$ cat config.mk
export PLATFORM = ihp-sg13g2
export DESIGN_NAME = trigger_period_meter
export DESIGN_NICKNAME = d
export VERILOG_FILES = /design/src/rtl/trigger_period_meter.sv
export SDC_FILE = /design/constraint.sdc
export NUM_CORES = 1
export LEC_CHECK = 0
export BUFFER_PORTS_ARGS = -buffer_cell sg13g2_buf_2
export CAP_MARGIN = 20
export CORE_MARGIN = 24
export CORE_UTILIZATION = 56
export CTS_BUF_LIST = sg13g2_buf_16
export DETAILED_ROUTE_END_ITERATION = 8
export GPL_ROUTABILITY_DRIVEN = 0
export PLACE_DENSITY = 0.81
export SYNTH_ARGS = -nofsm -noshare
export SYNTH_HDL_FRONTEND = slang
export SYNTH_SLANG_ARGS = --single-unit
$ cat constraint.sdc
create_clock -name clk -period 1.28 [get_ports clk]
set_input_delay 0.256 -clock clk [delete_from_list [all_inputs] [get_ports clk]]
set_output_delay 0.256 -clock clk [all_outputs]
set_load 0.02 [all_outputs]
$ cat src/rtl/trigger_period_meter.sv
// trigger_period_meter
// Measures the clk-cycle distance between successive rising edges of a
// same-domain trigger and hands each measurement to a consumer over a
// valid/ready interface. It also keeps a wrapping edge counter, a no-edge
// timeout flag and a sticky overrun flag for measurements that had to be dropped.
module trigger_period_meter #(
    parameter int WIDTH   = 16,
    parameter int TIMEOUT = 1000
) (
    input  logic             clk,
    input  logic             rst_n,
    input  logic             trigger,
    output logic [WIDTH-1:0] period,
    output logic             period_valid,
    input  logic             period_ready,
    output logic             saturated,
    output logic [7:0]       edge_count,
    output logic             timeout,
    output logic             overrun
);

    typedef enum logic [0:0] {
        ST_IDLE    = 1'b0,
        ST_MEASURE = 1'b1
    } state_e;

    localparam logic [WIDTH-1:0] CNT_ZERO = {WIDTH{1'b0}};
    localparam logic [WIDTH-1:0] CNT_ONE  = {{(WIDTH-1){1'b0}}, 1'b1};
    localparam logic [WIDTH-1:0] CNT_MAX  = {WIDTH{1'b1}};
    // Counter value whose increment would reach TIMEOUT.
    localparam logic [WIDTH-1:0] CNT_LAST = WIDTH'(TIMEOUT - 1);

    state_e           state_q, state_d;
    logic             trig_q;
    logic [WIDTH-1:0] cnt_q, cnt_d;
    logic [WIDTH-1:0] period_q, period_d;
    logic             valid_q, valid_d;
    logic             sat_q, sat_d;
    logic [7:0]       edge_cnt_q, edge_cnt_d;
    logic             timeout_q, timeout_d;
    logic             overrun_q, overrun_d;

    logic             edge_s;
    logic             capture_s;
    logic             transfer_s;

    assign edge_s     = trigger & ~trig_q;
    assign transfer_s = valid_q & period_ready;

    // State register of the measurement FSM.
    always_ff @(posedge clk or negedge rst_n) begin
        if (!rst_n) begin
            state_q <= ST_IDLE;
        end else begin
            state_q <= state_d;
        end
    end

    // Next-state logic: an edge always (re)starts a measurement, a timeout returns to IDLE.
    always_comb begin
        state_d = state_q;
        case (state_q)
            ST_IDLE: begin
                if (edge_s) begin
                    state_d = ST_MEASURE;
                end else begin
                    state_d = ST_IDLE;
                end
            end
            ST_MEASURE: begin
                if (edge_s) begin
                    state_d = ST_MEASURE;
                end else if (cnt_q == CNT_LAST) begin
                    state_d = ST_IDLE;
                end else begin
                    state_d = ST_MEASURE;
                end
            end
            default: begin
                state_d = ST_IDLE;
            end
        endcase
    end

    // Output/datapath logic: counter, capture, handshake and flag updates.
    always_comb begin
        cnt_d      = cnt_q;
        period_d   = period_q;
        sat_d      = sat_q;
        timeout_d  = timeout_q;
        overrun_d  = overrun_q;
        capture_s  = 1'b0;
        valid_d    = transfer_s ? 1'b0 : valid_q;
        edge_cnt_d = edge_s ? (edge_cnt_q + 8'd1) : edge_cnt_q;

        case (state_q)
            ST_IDLE: begin
                if (edge_s) begin
                    cnt_d     = CNT_ONE;
                    timeout_d = 1'b0;
                end else begin
                    cnt_d = CNT_ZERO;
                end
            end
            ST_MEASURE: begin
                if (edge_s) begin
                    capture_s = 1'b1;
                    cnt_d     = CNT_ONE;
                    timeout_d = 1'b0;
                end else if (cnt_q == CNT_LAST) begin
                    timeout_d = 1'b1;
                    cnt_d     = CNT_ZERO;
                end else if (cnt_q == CNT_MAX) begin
                    cnt_d = CNT_MAX;
                end else begin
                    cnt_d = cnt_q + CNT_ONE;
                end
            end
            default: begin
                cnt_d = CNT_ZERO;
            end
        endcase

        // A capture lands only if the output slot is free or is being emptied this cycle.
        if (capture_s) begin
            if (!valid_q || transfer_s) begin
                period_d = cnt_q;
                sat_d    = (cnt_q == CNT_MAX);
                valid_d  = 1'b1;
            end else begin
                overrun_d = 1'b1;
            end
        end else begin
            period_d = period_q;
        end
    end

    // Datapath and flag registers; all outputs come straight from these.
    always_ff @(posedge clk or negedge rst_n) begin
        if (!rst_n) begin
            trig_q     <= 1'b0;
            cnt_q      <= CNT_ZERO;
            period_q   <= CNT_ZERO;
            valid_q    <= 1'b0;
            sat_q      <= 1'b0;
            edge_cnt_q <= 8'd0;
            timeout_q  <= 1'b0;
            overrun_q  <= 1'b0;
        end else begin
            trig_q     <= trigger;
            cnt_q      <= cnt_d;
            period_q   <= period_d;
            valid_q    <= valid_d;
            sat_q      <= sat_d;
            edge_cnt_q <= edge_cnt_d;
            timeout_q  <= timeout_d;
            overrun_q  <= overrun_d;
        end
    end

    assign period       = period_q;
    assign period_valid = valid_q;
    assign saturated    = sat_q;
    assign edge_count   = edge_cnt_q;
    assign timeout      = timeout_q;
    assign overrun      = overrun_q;

endmodule
# Word-level counts from Yosys, hierarchy flattened
# Cells that the tools add are included.
[op_classes]
eq_ne = 4
add_sub_neg = 2
bitwise_logic = 5
n_reduce_logical = 5
muxes = 17
[op_table]
columns = ["operator", "n"]
rows = [
  ["$mux 16", 3],
  ["$pmux 16 s2", 1],
  ["$add 16x1->16 const B", 1],
  ["$eq 16x10->1 const B", 1],
  ["$eq 16x16->1 const B", 1],
  ["$mux 1", 11],
  ["$add 8x1->8 const B", 1],
  ["$reduce_and 2->1", 3],
  ["$pmux 1 s2", 2],
  ["$ne 3x1->1 const B", 1],
  ["$not 1->1", 3],
  ["$and 1x1->1", 2],
  ["$ne 2x2->1 const B", 1],
  ["$logic_not 1->1", 1],
  ["$logic_or 1x1->1", 1],
]
[word_totals]
output_inout_bits = 28
in_bits = 4
ff_bits = 46

# Depth between registers and ports, before layout
# Gate-level depths: netlist of run 1.
[logic_depth]
depth_word = 5
mapped_depth = 6
depth_no_buf = 4

# Least setup slack after synthesis of run 1
# Ideal clock, no wire load.
[synth_timing]
kind = "input-to-reg"
start = "input port trigger"
end = "register period_q[5], in the netlist period[5]"
path_buffers = 2
setup_time_ns = 0.122
setup_slack_ns = 0.172
path_stages = 6
arrival_time_ns = 0.986
path_cell_list = "nor2b_1 nand2_1 nor2b_1 buf_2 buf_4 mux2_1"
[synth_via]
elab_chain_cells = 4
[synth_lines]
columns = ["element", "line_no", "source"]
rows = [
  ["from (decl)", "12", "input logic trigger,"],
  ["$and 1x1->1", "47", "assign edge_s = trigger & ~trig_q;"],
  ["$mux 1", "106", "if (edge_s) begin"],
  ["$mux 1", "96", "case (state_q)"],
  ["$reduce_and 2->1 (no source line)", "n/a", ""],
  ["to (signal assigned)", "152", "period_q <= period_d;"],
  ["to (decl)", "36", "logic [WIDTH-1:0] period_q, period_d;"],
]
# Every way passes these cells.
# A chain may end at the register's enable or synchronous reset.

# Worst setup path after layout of run 1
[layout_timing]
start = "register cnt_q[10]"
end = "register cnt_q[14]"
[layout_via]
elab_chain_cells = 5
elab_cells_between_ends = 7
cone_classes = "1 x add/sub; 2 x eq/ne; 4 x mux"
[layout_lines]
columns = ["element", "line_no", "source"]
rows = [
  ["from (decl)", "35", "logic [WIDTH-1:0] cnt_q, cnt_d;"],
  ["from (signal assigned)", "151", "cnt_q <= cnt_d;"],
  ["$add 16x1->16 or $eq 16x16->1 (tied branches)", "116, 113", ""],
  ["$mux 16", "113", "end else if (cnt_q == CNT_MAX) begin"],
  ["$mux 16 (*)", "110", "end else if (cnt_q == CNT_LAST) begin"],
  ["$mux 16 (*)", "106", ""],
  ["$pmux 16 s2 (*)", "96", ""],
  ["named net cnt_d[14]", "35", ""],
]
# Mark *: on every way through the listed nets, which the timed path passes. The rest lies on a longest branch.

==> results of run 1 <==
cell type report:
type / instances / area (sq um) / area share [%]
flip-flops and latches: 46 / 2250 / 50.7
multi-input cells: 112 / 1310 / 29.5
repair buffers: 51 / 432 / 9.71
clock buffers: 9 / 408 / 9.18
inverters: 6 / 32.7 / 0.734
clock inverters: 2 / 10.9 / 0.245
registers in the layout, summed over array words and instances, names as in the netlist:
name          count
overrun           1
saturated         1
period           16
timeout           1
state_q           1
cnt_q            16
trig_q            1
edge_count        8
period_valid      1
worst max-delay path: cells and delay by family (launching register included):
family,cells,cell delay (ns)
and+or+nand+nor,4,0.59
buffers and inverters,2,0.28
DFF,1,0.24
metrics by stage:
step                hold WS (ns)  worst slack (ns)
floorplan                  0.288             0.172
global placement           0.268             0.146
detailed placement         0.279            0.0656
CTS                        0.193            0.0487
global route               0.191           0.00979
finish                     0.199            0.0542
metal layers:
metal   routed length (microns)  share of wire, %  vias to the layer above  track usage (%)
Metal5                        0                 0                        -                0
Metal1                        -                 -                      748                -
Metal3                     2650                43                       43             8.22
Metal4                      224               3.6                        0            0.115
Metal2                     3310                54                      643             13.6
placed cells by master (no fill, tap or decap), types with 8 or more instances in the layout:
cell type	instances
buf_2	34
nand4_1	10
nand2_1	11
xnor2_1	14
mux2_1	18
a21oi_1	16
buf_16	9
inv_1	8
dfrbpq_1	46
buf_1	17
power breakdown:
group          switching [uW]  total (uW)  internal [uW]
Combinational             231         446            215
Clock                     419        1440           1020
Sequential                145        2370           2230
worst paths after layout:
check	startpoint	to	slack (ns)	cells after the start
worst max-delay path	cnt_q[10]$_DFF_PN0_	cnt_q[14]$_DFF_PN0_	0.05	6
min in group asynchronous	rst_n	edge_count[3]$_DFFE_PN0P_	0.33	1
worst min register to register	edge_count[7]$_DFFE_PN0P_	edge_count[7]$_DFFE_PN0P_	0.28	1
max in group asynchronous	rst_n	cnt_q[6]$_DFF_PN0_	0.63	3
worst min-delay path	trigger	trig_q$_DFF_PN0_	0.20	1
worst max register to register	cnt_q[10]$_DFF_PN0_	cnt_q[14]$_DFF_PN0_	0.05	6
kinds of logic after synthesis:
logic type,share of synthesized area [%]
multiplexers,8.98
buffers and inverters,2.34
AND/OR/NAND/NOR,14.0
flip-flops,61.9
AO/OA/AOI/OAI,5.94
XOR/XNOR,6.78
==> impl_metrics.csv, run 1 <==
group,metric,value,unit
outcome,status,"complete, no violations",
logic_synthesis,netlist.top_cell.by_area,"dfrbpq_1",
sta,worstMarginPinSlew,0.308,ns
logic_synthesis,mappedNetlistNets,173,
clock_network,cts.repair_timing.setup_buffer_count,0,
run,drv.max_cap_violation_count,0,
sta,worst_clock_skew,0.00225,ns
drt,routed_via_density,6.35,
power,power.leakage,0.134,uW
worst_setup_path,path_cells,"nand4_1 -> buf_1 -> nor4_1 -> buf_1 -> and4_1 -> nor3_1",
drt,drt_first_pass_iters,4,
sta,maxClockFrequency,816,MHz
logic_synthesis,average_instance_area_after_synthesis,21.5,sq um
sta,pins_over_their_fanout_limit,0,
global_route,gr-total-overflow,0,
global_route,grt_usage,5.33,%
cells_and_area,diodes,0,
logic_synthesis,portion_of_the_post_synthesis_area_used_by_sequential_elements,61.9,%
die,core_footprint,6060,sq um
drt,detailroute.via_count,1434,
sta,max-slew-margin-rel,87.7,%
logic_synthesis,post-synth-top-count-cell,"dfrbpq_1",
power,power.total,4260,uW
die,dieArea,16500,sq um
drt,routed_wire_length_per_instance,27.4,microns
sta,timing.final.crit_period,1.23,ns
cells_and_area,final_cell_area,4450,sq um
worst_setup_path,crit_path_end_kind,"flip-flop",
clock_network,tritoncts,"done",
die,die_x,129,microns
cells_and_area,final_cell_count_no_fill,226,
sta,setup_violations,0,
global_route,via_count_of_the_first_global_routing_pass,1457,
worst_setup_path,worst_path_most_repeated_cell,"buf_1",
logic_synthesis,synth.area.top_cells,"dfrbpq_1 (62%), mux2_1 (9.0%), xnor2_1 (5.6%)",
cells_and_area,layout-drive-gt1-share,19.5,%
worst_setup_path,worstSetupStartpointType,"flip-flop",
power,power.ir.vdd_worst,3.84,mV
logic_synthesis,yosys_warnings,1,
drt,antenna_violating_nets_post_route,0,
placement,port-buffer-count,31,
worst_setup_path,cp_data_required_time,1.32,ns
cells_and_area,layout.core_utilization,73.4,%
clock_network,tritoncts_num_sinks,46,
clock_network,cts_inserted_buffers,9,
die,io-pin-count,32,
drt,routed_wl,6.19,mm
worst_setup_path,timing_worst_setup_path_type,"flip-flop to flip-flop",
placement,place_hpwl,4.78,mm
die,initial_core_util,60.0,%
power,pwr_density_cell,958,nW/um^2
clock_network,ctsHtreeMaxLevel,3,
logic_synthesis,synth_largest_type_area_fraction,61.9,%
placement,dpl.cell_count,215,
clock_network,clock_tree.root_cell,"buf_16",
global_route,grt_max_degree,9,
cells_and_area,fill_cells,253,
logic_synthesis,dominantRegCellSynth,"dfrbpq_1",
worst_setup_path,maximum_net_fanout_on_the_critical_path,5,
die,well_tap_count,0,
sta,final_min_period_over_clock_period,95.8,%
global_route,initial_antenna_violation_count,0,
sta,report.final.hold_viol_count,0,
sta,grt_setup_unrepaired,"false",
clock_network,ctsHoldBuffers,0,
drt,post-route-drc-count,0,
logic_synthesis,synth.cells.most_frequent,"dfrbpq_1 (46), mux2_1 (18), a21oi_1 (16)",
worst_setup_path,largest_incremental_delay_on_the_critical_path,0.24,ns
logic_synthesis,netlist-cell-type-count,23,
drt,initialDrtViolationCount,164,
worst_setup_path,arrival,1.26,ns
sta,final-max-slew-violation-count,0,
worst_setup_path,critical-path-slowest-cell,"dfrbpq_1",
sta,final_layout_setup_total_negative_slack,0,ns
placement,detailed_place.area,4020,sq um
clock_network,cts.repair.resized,0,
clock_network,clk_pin_slew_worst_paths,0.02,ns
logic_synthesis,post_synth_inst_count,169,
cells_and_area,synthToLayoutAreaGrowth,22.2,%
logic_synthesis,postSynthRegisterBits,46,
clock_network,clock_latency_on_the_worst_skew_pair,0.16,ns
logic_synthesis,post_synth_instance_area,3640,sq um
cells_and_area,layout.nets,230,
clock_network,max-clock-path-buffers,2,
global_route,grt_first_pass_wirelength,9.68,mm
min_path,worst_hold_path_type,"input port to flip-flop",
die,placementRows,20,
die,dieHeight,129,microns
Power figures use the tool's default switching activity.
==> inputs of run 2 (changes only) <==
Settings changed: CORE_UTILIZATION 56 to 50, PLACE_DENSITY 0.81 to 0.77.
Clock period 1.28 ns to 1.1 ns, I/O delays scaled along.
==> run 2 against run 1 <==
The run now ends with negative setup slack unresolved. Cell count is 15% higher. Register-to-register slack worse by 0.09 ns. Clock-buffer cell count stayed put. Critical endpoint is now cnt_q[13]$_DFF_PN0_. Largest cell class unchanged. Largest power group unchanged.
==> impl_metrics.csv, run 2 (same netlist as run 1, synthesis figures left out) <==
group,metric,value,unit
outcome,status,"complete, but fails checks",
outcome,failed_checks,"negative setup slack",
cells_and_area,layout_common_cells,"buf_2 (45), dfrbpq_1 (38), buf_1 (36)",
sta,maxClockFrequency,883,MHz
global_route,grt_max_degree,9,
power,power.leakage,0.159,uW
clock_network,tritoncts_num_sinks,46,
placement,place_worst_setup_slack,-0.0344,ns
sta,setup_violations,2,
min_path,worst_hold_path_type,"input port to flip-flop",
worst_setup_path,maximum_net_fanout_on_the_critical_path,4,
sta,final_min_period_over_clock_period,103,%
cells_and_area,fill_cells,266,
global_route,via_count_of_the_first_global_routing_pass,1690,
clock_network,clk_pin_slew_worst_paths,0.02,ns
die,placementRows,21,
die,well_tap_count,0,
placement,port-buffer-count,31,
drt,post-route-drc-count,0,
sta,fin_ws,-0.0322,ns
worst_setup_path,flop_to_flop_setup_slack,-0.03,ns
global_route,grt_first_pass_wirelength,11.3,mm
power,power.ir.vdd_worst,7.85,mV
placement,place_hpwl,5.29,mm
placement,dpl.cell_count,238,
sta,pins_over_their_fanout_limit,0,
min_path,endpoint_of_the_worst_hold_timing_path,"trig_q$_DFF_PN0_",
die,dieHeight,133,microns
clock_network,max-clock-path-buffers,2,
drt,antenna_violating_nets_post_route,0,
sta,grt_setup_unrepaired,"true",
global_route,grt_usage,5.85,%
worst_setup_path,r2r-end,"cnt_q[13]$_DFF_PN0_",
sta,timing.final.crit_period,1.13,ns
cells_and_area,layout.nets,264,
sta,worst_clock_skew,0.00307,ns
global_route,initial_antenna_violation_count,0,
cells_and_area,synthToLayoutAreaGrowth,34.4,%
worst_setup_path,critical_path.reg2reg.startpoint,"cnt_q[2]$_DFF_PN0_",
sta,max-slew-margin-rel,91.7,%
die,die_x,133,microns
sta,final_layout_setup_total_negative_slack,-0.0325,ns
worst_setup_path,cp_data_required_time,1.14,ns
drt,detailroute.via_count,1672,
drt,metal3WireLength,3.17,mm
drt,drt_first_pass_iters,4,
sta,worstMarginPinSlew,0.207,ns
die,core_footprint,6740,sq um
clock_network,clock_latency_on_the_worst_skew_pair,0.16,ns
cells_and_area,layout.cells.most_common,"buf_2",
clock_network,ctsHoldBuffers,0,
clock_network,tritoncts,"done",
worst_setup_path,worstSetupStartpointType,"flip-flop",
drt,routed_wl,7.63,mm
die,initial_core_util,53.9,%
worst_setup_path,arrival,1.17,ns
cells_and_area,final_cell_count_no_fill,260,
sta,final-max-slew-violation-count,0,
die,io-pin-count,32,
drt,initialDrtViolationCount,139,
cells_and_area,layout.core_utilization,72.5,%
worst_setup_path,timing.reg2reg.worst_path_depth,6,
min_path,hold_depth,1,
power,power.total,5100,uW
run,drv.max_cap_violation_count,0,
die,dieArea,17800,sq um
drt,routed_via_density,6.43,
global_route,gr-total-overflow,0,
clock_network,ctsHtreeMaxLevel,3,
drt,routed_wire_length_per_instance,29.4,microns
min_path,hp-start,"trigger",
drt,metal4RoutedLength,621,microns
cells_and_area,layout-drive-gt1-share,31.2,%
worst_setup_path,timing_worst_setup_path_type,"flip-flop to flip-flop",
clock_network,cts_inserted_buffers,9,
drt,detail_route.wirelength.metal2,3.84,mm
clock_network,clock_tree.root_cell,"buf_16",
cells_and_area,diodes,0,
power,pwr_density_cell,1040,nW/um^2
sta,report.final.hold_viol_count,0,
worst_setup_path,crit_path_end_kind,"flip-flop",
## run 2: metal layers
layer | global-route usage (%) | vias up | share of wire [%]
Metal2 | 14.8 | 780 | 50
Metal4 | 0.0520 | 0 | 8.1
Metal1 | - | 812 | -
Metal3 | 9.18 | 80 | 42
Metal5 | 0 | - | 0
## run 2: layout make-up
| cell class | count | area, sq um | share of cell area (%) |
|---|---|---|---|
| flip-flops and latches | 46 | 2270 | 46.4 |
| multi-input cells | 112 | 1410 | 28.9 |
| repair buffers | 85 | 755 | 15.4 |
| clock buffers | 9 | 408 | 8.35 |
| inverters | 6 | 32.7 | 0.668 |
| clock inverters | 2 | 10.9 | 0.223 |
## run 2: critical path: stages, from the launching register on
cell	delay (ns)
dfrbpq_2	0.20
nand4_1	0.17
buf_2	0.13
nor4_2	0.14
buf_2	0.14
xnor2_1	0.15
a21oi_2	0.09
## run 2: metrics by stage
step / hold slack [ns] / instance area (sq um)
after floorplan: 0.252 / 3640
final: 0.165 / 4890
after detailed placement: 0.276 / 4240
after global routing: 0.150 / 4890
after global placement: 0.269 / 4240
after CTS: 0.153 / 4720
## run 2: report_power, final
group          switching, uW  internal (uW)  total (uW)
Clock                    505           1190        1700
Sequential               145           2600        2750
Combinational            342            317         659
## run 2: worst max-delay path by stage
| stage | startpoint | end | slack (ns) |
|---|---|---|---|
| 4_1_cts | cnt_q[10]$_DFF_PN0_ | cnt_q[6]$_DFF_PN0_ | 0.003 |
| 3_5_place_dp | cnt_q[11]$_DFF_PN0_ | cnt_q[14]$_DFF_PN0_ | -0.03 |
| 5_1_grt | cnt_q[11]$_DFF_PN0_ | cnt_q[13]$_DFF_PN0_ | -0.09 |
| 3_3_place_gp | cnt_q[11]$_DFF_PN0_ | cnt_q[14]$_DFF_PN0_ | 0.04 |
| 6_report | cnt_q[2]$_DFF_PN0_ | cnt_q[13]$_DFF_PN0_ | -0.03 |
| 2_1_floorplan | cnt_q[5]$_DFF_PN0_ | cnt_q[14]$_DFF_PN0_ | 0.0004 |
## run 2: repair_timing
action / in CTS / in global routing
endpoints found under the setup margin: 15 / 18
gates cloned: 0 / 0
setup buffers: 2 / 10
pin swaps: 7 / 5
resized for setup: 9 / 22
